===== src/rtl/pooling_stream.sv =====
// Streaming KxK non-overlapping max/average pooling with a per-window line buffer.
// Define POOL_RELU_EN to clamp negative pooled results to zero.
module pooling_stream #(
  parameter int data_width = 16,
  parameter int K          = 2,
  parameter int IMG_W      = 8,
  parameter int IMG_H      = 8
) (
  input  logic                         clk,
  input  logic                         nrst,
  input  logic                         start,
  input  logic                         mode,
  input  logic                         in_valid,
  output logic                         in_ready,
  input  logic signed [data_width-1:0] in_data,
  output logic                         out_valid,
  input  logic                         out_ready,
  output logic signed [data_width-1:0] out_data,
  output logic                         out_last,
  output logic                         busy
);

  localparam int LK    = $clog2(K);
  localparam int ACC_W = data_width + 2 * LK;
  localparam int WINS  = IMG_W / K;
  localparam int CW    = $clog2(IMG_W);
  localparam int RW    = $clog2(IMG_H);
  localparam int WW    = (WINS > 1) ? $clog2(WINS) : 1;

  function automatic logic signed [ACC_W-1:0] f_combine(
    input logic                    m,
    input logic signed [ACC_W-1:0] a,
    input logic signed [ACC_W-1:0] b
  );
    if (m) return a + b;
    return (a > b) ? a : b;
  endfunction

  function automatic logic signed [data_width-1:0] f_pool(
    input logic                    m,
    input logic signed [ACC_W-1:0] r
  );
    logic signed [ACC_W-1:0] s;
    s = m ? (r >>> (2 * LK)) : r;
`ifdef POOL_RELU_EN
    if (s < 0) s = '0;
`else
`endif
    return data_width'(s);
  endfunction

  logic [CW-1:0]                r_col;
  logic [RW-1:0]                r_row;
  logic                         r_mode;
  logic                         r_busy;
  logic                         r_out_valid;
  logic signed [data_width-1:0] r_out_data;
  logic                         r_out_last;
  logic signed [ACC_W-1:0]      r_acc;
  logic signed [ACC_W-1:0]      r_buf [2**WW];

  logic                         w_fire;
  logic [LK-1:0]                w_kc;
  logic [LK-1:0]                w_kr;
  logic [WW-1:0]                w_win;
  logic signed [ACC_W-1:0]      w_x;
  logic signed [ACC_W-1:0]      w_acc_fin;
  logic signed [ACC_W-1:0]      w_comb;
  logic                         w_kc_end;
  logic                         w_kr_end;
  logic                         w_kr_zero;
  logic                         w_col_end;
  logic                         w_row_end;
  logic                         w_emit;

  assign in_ready  = r_busy & ~(r_out_valid & ~out_ready);
  assign out_valid = r_out_valid;
  assign out_data  = r_out_data;
  assign out_last  = r_out_last;
  assign busy      = r_busy;

  // A start pulse owns its cycle: no sample is taken while the frame restarts.
  assign w_fire    = in_valid & in_ready & ~start;
  assign w_kc      = r_col[LK-1:0];
  assign w_kr      = r_row[LK-1:0];
  assign w_win     = WW'(r_col >> LK);
  assign w_x       = {{(2 * LK){in_data[data_width-1]}}, in_data};
  assign w_acc_fin = (w_kc == '0) ? w_x : f_combine(r_mode, r_acc, w_x);
  assign w_comb    = f_combine(r_mode, r_buf[w_win], w_acc_fin);
  assign w_kc_end  = (w_kc == LK'(K - 1));
  assign w_kr_end  = (w_kr == LK'(K - 1));
  assign w_kr_zero = (w_kr == '0);
  assign w_col_end = (r_col == CW'(IMG_W - 1));
  assign w_row_end = (r_row == RW'(IMG_H - 1));
  assign w_emit    = w_fire & w_kc_end & w_kr_end;

  // Accumulate stage: horizontal partial in r_acc, vertical partial per window in r_buf.
  always_ff @(posedge clk) begin
    if (w_fire) begin
      r_acc <= w_acc_fin;
      if (w_kc_end && !w_kr_end)
        r_buf[w_win] <= w_kr_zero ? w_acc_fin : w_comb;
    end
  end

  // Output stage: one registered result per completed window, held until accepted.
  always_ff @(posedge clk or negedge nrst) begin
    if (!nrst) begin
      r_col       <= '0;
      r_row       <= '0;
      r_mode      <= 1'b0;
      r_busy      <= 1'b0;
      r_out_valid <= 1'b0;
      r_out_data  <= '0;
      r_out_last  <= 1'b0;
    end else if (start) begin
      r_col       <= '0;
      r_row       <= '0;
      r_mode      <= mode;
      r_busy      <= 1'b1;
      r_out_valid <= 1'b0;
      r_out_data  <= '0;
      r_out_last  <= 1'b0;
    end else begin
      if (w_fire) begin
        if (w_col_end) begin
          r_col <= '0;
          r_row <= w_row_end ? '0 : r_row + 1'b1;
        end else begin
          r_col <= r_col + 1'b1;
        end
      end
      if (w_emit) begin
        r_out_valid <= 1'b1;
        r_out_data  <= f_pool(r_mode, w_comb);
        r_out_last  <= w_col_end & w_row_end;
      end else if (r_out_valid && out_ready) begin
        r_out_valid <= 1'b0;
        r_out_data  <= '0;
        r_out_last  <= 1'b0;
      end
      if (r_out_valid && out_ready && r_out_last)
        r_busy <= 1'b0;
    end
  end

endmodule


===== config.mk =====
export PLATFORM = ihp-sg13g2
export DESIGN_NAME = pooling_stream
export DESIGN_NICKNAME = d
export VERILOG_FILES = /design/src/rtl/pooling_stream.sv
export SDC_FILE = /design/constraint.sdc
export NUM_CORES = 1
export LEC_CHECK = 0
export BUFFER_PORTS_ARGS = -buffer_cell sg13g2_buf_2
export CORE_ASPECT_RATIO = 2
export CORE_MARGIN = 18
export CORE_UTILIZATION = 40
export DETAILED_ROUTE_END_ITERATION = 8
export GPL_ROUTABILITY_DRIVEN = 1
export PLACE_DENSITY = 0.6
export SLEW_MARGIN = 20
export SYNTH_ARGS = -nofsm -noshare
export SYNTH_HDL_FRONTEND = slang
export SYNTH_SLANG_ARGS = --single-unit

===== constraint.sdc =====
create_clock -name clk -period 11 [get_ports clk]
set_input_delay 1.65 -clock clk [delete_from_list [all_inputs] [get_ports clk]]
set_output_delay 1.65 -clock clk [all_outputs]
set_load 0.02 [all_outputs]

== Word level (Yosys, flattened, before mapping) ==
Memory sizes are Yosys's and may differ from the RTL's.
Index checks and enable logic that the tools add are counted.

* Add/subtract/negate cells: 4
* $mul: 0
* Divide/modulo/power cells: 0
* Magnitude comparators: 2
* Equality and inequality tests: 2
* Shift-type cells: 0
* Muxes and demuxes: 30
* Bitwise logic cells: 10
* Reductions and logical operators: 9

{| class="wikitable"
|+ Operators with widths
! kind !! number
|-
| 2-to-1 mux 18 bit || 8
|-
| 2-to-1 mux 16 bit || 4
|-
| 2-to-1 mux 3 bit || 7
|-
| adder 18 x 16 -> 18 bit || 1
|-
| adder 18 bit || 1
|-
| > comparator 18 x 16 -> 1 bit || 1
|-
| > comparator 18 bit || 1
|-
| 2-to-1 mux 1 bit || 11
|-
| AND 1 bit || 7
|-
| adder 3 x 1 -> 3 bit, second input constant || 2
|-
| == test 3 bit, second input constant || 2
|-
| nonzero test 2 bit || 3
|-
| logical AND 1 bit || 3
|-
| NOT 1 bit || 3
|-
| nonzero test 3 bit || 1
|-
| AND reduction 2 bit || 1
|-
| zero test 1 bit || 1
|}

* Register bits: 44
* Latch bits: 0
* Memory bits (writable): 72
* Bits in read-only memories: 0
* Bits of input ports: 22
* Output and inout bits: 20
* Word-level logic and storage cells: 66
* Memories kept: 1

{| class="wikitable"
|+ Memories
! memory !! depth !! bits a word !! rd ports !! clocked after memory_dff !! write ports !! line !! text
|-
| r_buf || 4 || 18 || 1 || 0 || 1 || 60 || <nowiki>logic signed [ACC_W-1:0] r_buf [2**WW];</nowiki>
|}

== Longest topological paths before layout ==
Gate-level depths: netlist of run 1.

* Depth after elaboration: 10
* Mapped depth: 25
* Mapped depth without buffers: 18

== Least setup slack after synthesis of run 1 ==
Ideal clock, no wire load.

* Kind: input -> register
* Start point: in in_data[0]
* End point: reg r_out_data[10] (netlist: out_data[10])
* Library setup time: 128 ps
* Arrival time: 4568 ps
* Data required time: 10872 ps
* Path slack: 6304 ps
* Cell stages on the path: 22
* Buffers on the path: 5
* Path through: buf_8 -> nand3_1 -> a221oi_1 -> a221oi_1 -> buf_4 -> or3_1 -> a21o_1 -> buf_1 -> a221oi_1 -> mux2_1 -> a221oi_1 -> nand2_1 -> buf_1 -> xnor2_1 -> and4_2 -> or4_1 -> a221oi_1 -> nor4_1 -> nor3_2 -> buf_8 -> mux2_1 -> o21ai_1

* Word-level cells in the longest chain between the ends: 10
* Elaborated cells on any way between the ends: 14
* Those cells by class: add/sub: 2; order compare: 2; mux: 10

{| class="wikitable"
|+ Ends and longest elaborated chain
! element !! line !! text
|-
| start: declaration || 15 || <nowiki>input logic signed [data_width-1:0] in_data,</nowiki>
|-
| adder 18 x 16 -> 18 bit or > comparator 18 x 16 -> 1 bit (tied branches) || 35, 36 ||
|-
| 2-to-1 mux 18 bit, on equally long branches || 35, 36 ||
|-
| 2-to-1 mux 18 bit || 36 || <nowiki>return (a > b) ? a : b;</nowiki>
|-
| 2-to-1 mux 18 bit * || 88 || <nowiki>assign w_acc_fin = (w_kc == '0) ? w_x : f_combine(r_mode, r_acc, w_x);</nowiki>
|-
| adder 18 bit or > comparator 18 bit (tied branches) || 35, 36 ||
|-
| 2-to-1 mux 18 bit, on equally long branches || 35, 36 ||
|-
| 2-to-1 mux 18 bit * || 36 ||
|-
| 2-to-1 mux 16 bit * || 44 || <nowiki>s = m ? (r >>> (2 * LK)) : r;</nowiki>
|-
| 2-to-1 mux 16 bit * || 133 || <nowiki>if (w_emit) begin</nowiki>
|-
| 2-to-1 mux 16 bit * || 116 || <nowiki>end else if (start) begin</nowiki>
|-
| end signal: assignment || 135 || <nowiki>r_out_data <= f_pool(r_mode, w_comb);</nowiki>
|-
| end: declaration || 57 || <nowiki>logic signed [data_width-1:0] r_out_data;</nowiki>
|}

Every way passes the cells marked *; elsewhere a longest branch is shown, timed or not. The select of a mux whose other input is x is not followed.
A chain may end at the register's enable or synchronous reset.

== Worst setup path after layout of run 1 ==
* Start point: in in_data[0]
* End point: reg r_out_data[2] (netlist: out_data[2])

Same word-level chain as after synthesis.

==> summary.md, run 1 <==
| Metric | Value |
|---|---|
| Status | `finished with violations` |
| Failing checks | `max-fanout violations` |
| Iteration-0 DRC Markers | `between 800 and 900` |
| Avg Cell Area, Syn | `14.0 sq um` |
| Initial antenna violation count | `0` |
| Vias per cell | `6.80` |
| Final worst slack | `just under 5 ns` |
| CP Launch Type | `primary input` |
| Post-CTS Setup Inserts | `0` |
| Worst vdd ir | `roughly 0.005 V` |
| Final hold violation count | `0` |
| Power Density | `roughly 110 nW/um^2` |
| TritonRoute pass-1 iters | `5` |
| Chip width | `~180 um` |
| Fmax | `around 0.16 GHz` |
| Max-fanout violation count | `1` |
| Die H | `between 300 and 400 um` |
| Worst path max stage delay | `roughly 0.60 ns` |
| MaxCap Viol Count | `0` |
| Gr usage total | `9.17%` |
| Post-layout util | `47.3%` |
| Crit Path Max Fanout | `8` |
| Worst Path Buf+Inv | `3` |
| Final RePlAce weighted congestion | `0.499` |
| Antenna cell count | `0` |
| Tmin final | `slightly above 6 ns` |
| Synth top area cells | `dfrbpq_1 (34%), o21ai_1 (8.1%), nand2_1 (6.7%), mux2_1 (4.2%), mux4_1 (4.1%)` |
| Remaining Overflow, GRT | `0` |
| Critical path endpoint category | `flop` |
| Most numerous cell in the Yosys netlist | `nand2_1` |
| Final ANT Viol Nets | `0` |
| Critical path type | `in -> reg` |
| Row cnt | `76` |
| Sequential-to-total area share from yosys stat | `around a third` |
| Highest routed layer | `Metal5` |
| Placed inst area | `17300 sq um` |
| Most frequent CP cell | `a221oi_1` |
| Core Footprint | `41400 sq um` |
| Class of the worst hold path | `reg -> reg` |
| Skew-Pair Late Insertion Delay | `0.29 ns` |
| Worst-path clk slew | `about 0.02 ns` |
| Commonest cells post-synth | `nand2_1 (155), o21ai_1 (150), dfrbpq_1 (116)` |
| Max-slew headroom | `73.2%` |
| Max Buffers Root-to-Sink | `3` |
| CTS tree | `built` |
| Layout fillers | `2496` |
| Remaining DRCs | `0` |
| # placed instances | `1289` |
| Metal4 WL post-DR | `around 3800 um` |
| Die area | `58700 sq um` |
| Mapped Cells | `between 1000 and 1500` |
| Worst slack, placed | `4.61 ns` |
| Layout cell share with drive strength beyond 1 | `under 10%` |
| Final wirelength | `40200 um` |
| Tapcell Cnt | `0` |
| Delay-heaviest family, CP | `compound AO/OA/AOI/OAI gates` |
| First-pass GRT wire length | `61000 um` |
| Max-slew violations | `0` |
| CP Cell Sequence | `buf_2 > buf_1 > a21oi_2 > a221oi_1 > a221oi_1 > nor3_2 > o21ai_1 > a221oi_1 > o21ai_1 > nand4_1 > a221oi_1 > xnor2_1 > nor2_2 > and4_2 > or4_1 > a221oi_1 > nor4_1 > nor3_2 > buf_1 > mux2_1 > o21ai_1` |
| Synthesized area | `16700 sq um` |
| Metal3 WL | `12900 um` |
| Share of the synthesized area in the top cell type | `roughly a third` |
| RSZ-0062 raised after global routing | `no` |
| CTS Buf Count | `49` |
| Final nets | `1362` |
| Yosys warns | `1` |
| CTS Hold Bufs | `0` |
| Post-synth cell types | `39` |
| Hpwl dp | `roughly 33000 um` |
| Multi-input logic area | `roughly 9700 sq um` |
| Hold slack | `0.278 ns` |
| Initial Util | `between 40 and 50%` |
| CP Data Required Time | `11.14 ns` |
| Design Power | `2.13 mW` |
| Htree depth | `5` |
| Register area | `between 5000 and 6000 sq um` |
| Pin count of the biggest net entering global routing | `17` |
| CTS root buf | `buf_16` |
| Yosys top cell by area | `dfrbpq_1` |
| Final setup TNS | `0 ns` |
| Port Buf Inserts | `41` |
| Final setup skew | `~0.011 ns` |
| Via count | `about 9200` |
| Area delta synth->final | `16.9%` |
| Clk sinks | `approximately 120` |
| # IOs | `42` |
| Setup-failing EPs final | `0` |
| Metal2 wire length | `23500 um` |
| Period utilization | `55.8%` |
| Slew @ Worst Pin | `between 0.6 and 0.7 ns` |
| Resize count post-CTS | `0` |
| Critical path arrival | `6.29 ns` |
| Routed length per instance | `between 20 and 30 um` |
| Slowest CP cell | `a221oi_1` |
| Final Instance Count excl. Fillers | `approximately 1400` |
| Leakage power | `around 1500 nW` |
| Design area | `19600 sq um` |
| FF+latch count, synth | `~120` |
| Vias in the first global route | `approximately 8500` |
| Main synth FF type | `dfrbpq_1` |
[cell usage in the layout, fill, tap and decap left out, types with 24 or more instances in the layout]
| master | instances |
|---|---|
| nand2_1 | 155 |
| o21ai_1 | 150 |
| dfrbpq_1 | 116 |
| tiehi | 90 |
| buf_1 | 87 |
| nor2_1 | 74 |
| inv_1 | 61 |
| nand3_1 | 58 |
| a21oi_1 | 54 |
| buf_16 | 49 |
| a221oi_1 | 43 |
| buf_2 | 41 |
| mux2_1 | 39 |
| nor3_1 | 38 |
| xnor2_1 | 35 |
| nand2b_1 | 30 |
| a22oi_1 | 26 |
| or2_1 | 24 |
[per-layer routing]
metal	track usage [%]	vias up
Metal1	-	4532
Metal5	0	-
Metal3	10.1	392
Metal2	27.2	4258
Metal4	1.77	2
[state kept, by name (all words and copies together) (netlist names)]
name / count
out_last: 1
out_data: 16
out_valid: 1
r_col: 3
r_mode: 1
r_row: 3
r_buf: 72
busy: 1
r_acc: 18
[area by class of cell]
cell class	instances	area share, %
inverter	49	1.36
sequential	116	29.1
multi-input combinational	906	49.4
timing repair buffer	128	5.13
tie	90	3.34
clock inverter	12	0.334
clock buffer	49	11.4
[power by group]
| group | internal [mW] | switching (mW) | total (mW) |
|---|---|---|---|
| Clock | 0.647 | 0.210 | 0.858 |
| Sequential | 0.655 | 0.0274 | 0.682 |
| Combinational | 0.225 | 0.367 | 0.592 |
| Total | 1.53 | 0.604 | 2.13 |
[worst register-to-register path, stage by stage, from the launching register on]
cell      delay [ns]
dfrbpq_1        0.24
a21oi_1         0.12
a221oi_1        0.16
a221oi_1        0.60
nor3_2          0.15
o21ai_1         0.30
a221oi_1        0.25
o21ai_1         0.14
nand4_1         0.12
a221oi_1        0.53
xnor2_1         0.40
nor2_2          0.11
and4_2          0.12
or4_1           0.21
a221oi_1        0.18
nor4_1          0.10
nor3_2          0.31
buf_1           0.30
mux2_1          0.22
o21ai_1         0.09
[final timing paths]
path,startpoint,endpoint,slack (ns),cells past startpoint
min in group asynchronous,nrst,out_data[11],1.57,1
worst max-delay path,in_data[0],out_data[2],4.86,21
worst max register to register,r_acc[2],out_data[2],6.19,19
worst min-delay path,r_buf[1][0],r_buf[1][0],0.28,2
worst min register to register,r_buf[1][0],r_buf[1][0],0.28,2
max in group asynchronous,nrst,out_valid,8.63,4
[cell families after synthesis]
family          Yosys count  synth area share, %
buf+inv                 173                 8.21
simple gates            497                 26.3
mux                      57                 8.33
xor+xnor                 56                 4.86
compound gates          296                 18.3
other cells               1               0.0434
flops                   116                 34.0
(Power assumes the default switching activity.)
==> run 2, diff against run 1 <==
==> constraint.sdc (replaced) <==
create_clock -name clk -period 6.2 [get_ports clk]
set_input_delay 0.93 -clock clk [delete_from_list [all_inputs] [get_ports clk]]
set_output_delay 0.93 -clock clk [all_outputs]
set_load 0.02 [all_outputs]
==> run 2 against run 1 <==
- the flow still finishes with violations (max-fanout violations)
- largest cell class unchanged
- largest power group unchanged
- worst setup slack got worse by 3.8 ns
- non-clock buffer count increased by 9
- sequential share of layout area down 0.097 points
- combinational power grew 79%
- worst hold slack improved by 0.0031 ns
==> summary.md, run 2 (synthesis results as in run 1) <==
| Metric | Value |
|---|---|
| Metal2 wire length | `23600 um (+0.35%)` |
| Slew @ Worst Pin | `0.538 ns (-0.134 ns)` |
| Htree depth | `5 (unchanged)` |
| CP Data Required Time | `6.34 ns (-4.80 ns)` |
| Failing checks | `max-fanout violations` |
| Final RePlAce weighted congestion | `0.489 (-2.0%)` |
| Min-delay src | `r_buf[2][8]` |
| Biggest register | `r_buf` |
| RR Startpoint | `r_acc[2]` |
| MaxCap Viol Count | `0 (unchanged)` |
| Final setup TNS | `0 ns (unchanged)` |
| Final nets | `1371 (+0.66%)` |
| Final setup skew | `0.0123 ns (+0.00139 ns)` |
| Pin count of the biggest net entering global routing | `17 (unchanged)` |
| TritonRoute pass-1 iters | `5 (unchanged)` |
| Tmin final | `5.10 ns` |
| First-pass GRT wire length | `62000 um (+1.7%)` |
| Tapcell Cnt | `0 (unchanged)` |
| Critical path origin | `in_data[0]` |
| Status | `finished with violations` |
| Max-slew headroom | `78.5% (+5.3 points)` |
| Critical path type | `in -> reg` |
| Setup-failing EPs final | `0 (unchanged)` |
| CTS tree | `built` |
| Routed length per instance | `30.2 um (+1.4%)` |
| Clk sinks | `116 (unchanged)` |
| Highest routed layer | `Metal5` |
| CTS Hold Bufs | `0 (unchanged)` |
| Metal3 WL | `13300 um (+3.3%)` |
| Metal4 WL post-DR | `4150 um (+8.2%)` |
| Crit Path Max Fanout | `8 (unchanged)` |
| # IOs | `42 (unchanged)` |
| Remaining Overflow, GRT | `0 (unchanged)` |
| Worst slack, placed | `0.843 ns (-3.76 ns)` |
| Initial antenna violation count | `0 (unchanged)` |
| Row cnt | `76 (unchanged)` |
| Vias per cell | `6.97 (+2.5%)` |
| CTS root buf | `buf_16` |
| Area delta synth->final | `17.3%` |
| Initial Util | `40.4% (unchanged)` |
| Die area | `58700 sq um (unchanged)` |
| Port Buf Inserts | `41 (unchanged)` |
| Post-layout util | `47.4% (+0.16 points)` |
| Commonest non-fill, non-tap cell in the layout | `nand2_1` |
| FF-to-FF End | `out_data[2]` |
| Via count | `9475 (+3.2%)` |
| Layout cell share with drive strength beyond 1 | `7.87% (-0.052 points)` |
| Antenna cell count | `0 (unchanged)` |
| Final hold violation count | `0 (unchanged)` |
| R2R Setup Slk | `1.76 ns (-4.43 ns)` |
| Hpwl dp | `32600 um (+0.35%)` |
| Critical path endpoint category | `flop` |
| Vias in the first global route | `8759 (+3.0%)` |
| Iteration-0 DRC Markers | `816 (+1.4%)` |
| CTS Buf Count | `49 (unchanged)` |
| Critical path arrival | `5.25 ns (-1.04 ns)` |
| Worst-path clk slew | `0.02 ns (about the same)` |
| Largest register FFs | `72 (unchanged)` |
| Leakage power | `1470 nW (-0.31%)` |
| Max-slew violations | `0 (unchanged)` |
| Worst vdd ir | `0.00557 V (+13%)` |
| Resize count post-CTS | `0 (unchanged)` |
| RSZ-0062 raised after global routing | `no` |
| Skew-Pair Late Insertion Delay | `0.29 ns (about the same)` |
| Final worst slack | `1.10 ns (-3.76 ns)` |
| CP Launch Type | `primary input` |
| Fmax | `between 0.15 and 0.2 GHz` |
| Die H | `325 um (unchanged)` |
| Design Power | `3.81 mW (+78%)` |
| Gr usage total | `9.38% (+0.20 points)` |
| R2R depth | `20 (+1)` |
| Post-CTS Setup Inserts | `0 (unchanged)` |
| Max-fanout violation count | `1 (unchanged)` |
| Final ANT Viol Nets | `0 (unchanged)` |
| Final wirelength | `41100 um (+2.0%)` |
| Max Buffers Root-to-Sink | `3 (unchanged)` |
| Chip width | `181 um (unchanged)` |
| Hold depth | `2 (unchanged)` |
| Power Density | `194 nW/um^2 (+78%)` |
| Class of the worst hold path | `reg -> reg` |
| Most frequent cells in the layout | `nand2_1 (155), o21ai_1 (150), dfrbpq_1 (116), buf_1 (96), tiehi (90)` |
| Core Footprint | `41400 sq um (unchanged)` |
| Period utilization | `approximately 80%` |
| Worst Hold End | `r_buf[2][8]` |
| Remaining DRCs | `0 (unchanged)` |
run 2: worst max-delay path by stage:
stage | endpoint | slack, ns | cells after the start
global route | out_data[0] | 0.69 | 22
floorplan | out_data[10] | 2.22 | 22
global placement | out_data[0] | 0.85 | 22
finish | out_data[2] | 1.10 | 22
detailed placement | out_data[2] | 0.84 | 22
CTS | out_data[2] | 1.14 | 22
run 2: per-layer routing:
metal   up-vias  track usage, %
Metal1     4549               -
Metal2     4434            28.2
Metal3      489            10.5
Metal4        3            1.09
Metal5        -               0
run 2: power by group:
part	total, mW	switching, mW	internal (mW)
Clock	1.54	0.389	1.15
Combinational	1.06	0.655	0.402
Sequential	1.21	0.0494	1.16
run 2: area by class of cell:
| type | count | area, sq um |
|---|---|---|
| Clock inverter | 12 | 65.3 |
| Clock buffer | 49 | 2220 |
| Tie cell | 90 | 653 |
| Fill cell | 2493 | 21800 |
| Sequential cell | 116 | 5680 |
| Inverter | 49 | 267 |
| Multi-Input combinational cell | 906 | 9660 |
| Timing Repair Buffer | 137 | 1070 |
run 2: stage by stage:
stage	instances	instance area, sq um	hold WS, ns
after floorplan	1285	17400	0.262
after global placement	1298	17300	0.272
after detailed placement	1298	17300	0.277
after CTS	1359	19600	0.282
after global routing	1359	19600	0.297
final	1359	19600	0.281
run 2: critical path, cell delays in order:
cell,delay [ns]
buf_2,0.06
buf_1,0.17
nand3_1,0.18
a221oi_1,0.34
a221oi_1,0.29
nor3_2,0.16
o21ai_1,0.20
a221oi_1,0.43
or2_2,0.21
o21ai_1,0.07
a221oi_1,0.13
buf_1,0.23
xnor2_1,0.22
nor2_2,0.10
and4_2,0.12
or4_1,0.21
a221oi_1,0.18
nor4_1,0.10
nor3_2,0.28
buf_1,0.31
mux2_1,0.23
o21ai_1,0.08
==> run 3, diff against run 2 <==
==> constraint.sdc (replaced) <==
create_clock -name clk -period 4.7 [get_ports clk]
set_input_delay 0.705 -clock clk [delete_from_list [all_inputs] [get_ports clk]]
set_output_delay 0.705 -clock clk [all_outputs]
set_load 0.02 [all_outputs]
==> run 3 against run 2 <==
- the run still ends with max-fanout violations unresolved
- global-route usage decreased by 0.10 points
- wire length fell by 2.0%
- via count down 0.93%
- die area unchanged
- non-clock buffer count grew 27
- first-iteration DRC count grew 14%
- total power rose by 33%
- worst setup slack got worse by 0.57 ns
- clock power up 31%
- largest power group unchanged
==> summary.md, run 3 (synthesis results as in run 1) <==
| Metric | Value |
|---|---|
| Slew @ Worst Pin | `0.488 ns (-0.0497 ns)` |
| RR Startpoint | `r_acc[11]` |
| Power Density | `254 nW/um^2 (+31%)` |
| Switching Share | `28.3% (-0.41 points)` |
| Delay-heaviest family, CP | `compound AO/OA/AOI/OAI gates` |
| Worst path max stage delay | `0.44 ns (about the same)` |
| Final nets | `1398 (+2.0%)` |
| Routed length per instance | `29.0 um (-3.9%)` |
| Port Buf Inserts | `41 (unchanged)` |
| CTS Hold Bufs | `0 (unchanged)` |
| Final hold violation count | `0 (unchanged)` |
| Final setup skew | `0.0132 ns (+0.000915 ns)` |
| Chip width | `181 um (unchanged)` |
| Post-CTS Setup Inserts | `0 (unchanged)` |
| Initial Util | `40.4% (unchanged)` |
| Clk sinks | `116 (unchanged)` |
| Critical path type | `in -> reg` |
| Max Buffers Root-to-Sink | `3 (unchanged)` |
| Hold slack | `0.279 ns (-0.00179 ns)` |
| R2R Setup Slk | `0.72 ns (-1.04 ns)` |
| Class of the worst hold path | `reg -> reg` |
| Die area | `58700 sq um (unchanged)` |
| Final ANT Viol Nets | `0 (unchanged)` |
| Most frequent CP cell | `a221oi_1` |
| Fmax | `0.240 GHz` |
| Crit Path Max Fanout | `8 (unchanged)` |
| Initial antenna violation count | `0 (unchanged)` |
| Die H | `325 um (unchanged)` |
| Critical path origin | `in_data[0]` |
| Remaining Overflow, GRT | `0 (unchanged)` |
| FF-to-FF End | `out_data[10]` |
| Slowest CP cell | `a221oi_1` |
| Layout fillers | `2490 (-0.12%)` |
| Final RePlAce weighted congestion | `0.495 (+1.1%)` |
| Hold depth | `2 (unchanged)` |
| Largest register FFs | `72 (unchanged)` |
| Worst Hold End | `r_buf[0][11]` |
| Most frequent cells in the layout | `nand2_1 (155), o21ai_1 (150), dfrbpq_1 (116), buf_1 (116), tiehi (90)` |
| Leakage power | `1460 nW (-0.63%)` |
| Hpwl dp | `32200 um (-1.2%)` |
| Gr usage total | `9.27% (-0.10 points)` |
| Flop pwr share | `31.7% (about the same)` |
| CTS Buf Count | `49 (unchanged)` |
| Via count | `9387 (-0.93%)` |
| # IOs | `42 (unchanged)` |
| Tmin final | `roughly 4.2 ns` |
| Skew-Pair Late Insertion Delay | `0.29 ns (about the same)` |
| R2R depth | `22 (+10%)` |
| Failing checks | `max-fanout violations` |
| First-pass GRT wire length | `61900 um (-0.15%)` |
| TritonRoute pass-1 iters | `5 (unchanged)` |
| Clk pwr share | `39.9% (-0.5 points)` |
| Area delta synth->final | `18.7%` |
| CTS tree | `built` |
| Core Footprint | `41400 sq um (unchanged)` |
| Worst Path Buf+Inv | `3 (-1)` |
| Layout cell share with drive strength beyond 1 | `8.23% (+0.35 points)` |
| Setup-failing EPs final | `0 (unchanged)` |
| Pin count of the biggest net entering global routing | `17 (unchanged)` |
| Min-delay src | `r_buf[0][11]` |
| RSZ-0062 raised after global routing | `no` |
| Resize count post-CTS | `0 (unchanged)` |
| Iteration-0 DRC Markers | `934 (+14%)` |
| CP Cell Sequence | `buf_2 > nand3_1 > a221oi_1 > a221oi_1 > buf_2 > nor3_2 > o21ai_1 > a221oi_1 > or2_2 > o21ai_1 > a221oi_1 > xnor2_1 > nor2_2 > and4_2 > or4_1 > a221oi_1 > nor4_1 > nor3_2 > buf_4 > mux2_1 > o21ai_1` |
| Final setup TNS | `0 ns (unchanged)` |
| Vias in the first global route | `8700 (-0.67%)` |
| Remaining DRCs | `0 (unchanged)` |
| Status | `finished with violations` |
| Htree depth | `5 (unchanged)` |
| Commonest non-fill, non-tap cell in the layout | `nand2_1` |
| Antenna cell count | `0 (unchanged)` |
| Biggest register | `r_buf` |
| MaxCap Viol Count | `0 (unchanged)` |
| Row cnt | `76 (unchanged)` |
| CP Data Required Time | `4.85 ns (-1.49 ns)` |
| Critical path endpoint category | `flop` |
| Tapcell Cnt | `0 (unchanged)` |
| Max-slew headroom | `80.5% (+2.0 points)` |
| Worst vdd ir | `0.00497 V (-11%)` |
| CTS root buf | `buf_16` |
| CP Launch Type | `primary input` |
| Int Pwr | `3.62 mW (+33%)` |
| Comb pwr share | `28.4% (+0.6 points)` |
| Max-slew violations | `0 (unchanged)` |
| Worst-path clk slew | `0.02 ns (about the same)` |
| Period utilization | `between 80% and 90%` |
| Max-fanout violation count | `1 (unchanged)` |
| Vias per cell | `6.77 (-2.9%)` |
| Critical path arrival | `4.32 ns (-0.93 ns)` |
| Psw | `1.43 mW (+31%)` |
| Final wirelength | `40200 um (-2.0%)` |
## run 3: changes by cell type in the layout (fill, tap and decap cells not counted)
| cell | before | now |
|---|---|---|
| buf_1 | 96 | 116 |
| buf_2 | 41 | 46 |
| buf_4 | 0 | 1 |
| buf_8 | 0 | 1 |
## run 3: routing by layer
layer   up-vias  wire, um  track usage, %
Metal5        -        53               0
Metal3      457     13100            10.4
Metal1     4603         -               -
Metal4       11      4350            1.31
Metal2     4316     22700            27.7
## run 3: metrics by stage
step	util (%)	std cells	power [mW]	area (sq um)	setup WS, ns
4_1_cts	48.0	1386	5.05	19800	0.576
6_report	48.0	1386	5.05	19800	0.525
3_3_place_gp	42.4	1325	3.01	17600	0.364
3_5_place_dp	42.4	1325	3.02	17600	0.279
2_1_floorplan	-	1285	2.69	17400	0.949
5_1_grt	48.0	1386	5.27	19800	0.209
## run 3: layout make-up
cell class | count | area, sq um | share of cell area, %
sequential | 116 | 5680 | 28.6
multi-input combinational | 906 | 9660 | 48.7
inverter | 49 | 267 | 1.34
clock buffer | 49 | 2220 | 11.2
timing repair buffer | 164 | 1300 | 6.54
tie | 90 | 653 | 3.29
clock inverter | 12 | 65.3 | 0.329
## run 3: worst max-delay path by stage
stage              endpoint  cells past startpoint
2_1_floorplan  out_data[10]                     22
3_3_place_gp   out_data[12]                     21
3_5_place_dp   out_data[10]                     21
4_1_cts        out_data[10]                     21
5_1_grt        out_data[10]                     22
6_report       out_data[10]                     21
## run 3: power by group through the flow
stage | clock [mW] | combinational, mW | sequential, mW
4_1_cts | 2.02 | 1.42 | 1.60
2_1_floorplan | 0 | 1.13 | 1.57
3_3_place_gp | 0 | 1.41 | 1.61
6_report | 2.01 | 1.43 | 1.60
3_5_place_dp | 0 | 1.42 | 1.61
5_1_grt | 2.08 | 1.58 | 1.61
## run 3: tightest hold or removal path: cells and delay by family (launching register included)
| kind | cells | cell delay, ns |
|---|---|---|
| AND/OR/NAND/NOR | 1 | 0.03 |
| flip-flops | 1 | 0.17 |
| AO/OA/AOI/OAI | 1 | 0.04 |
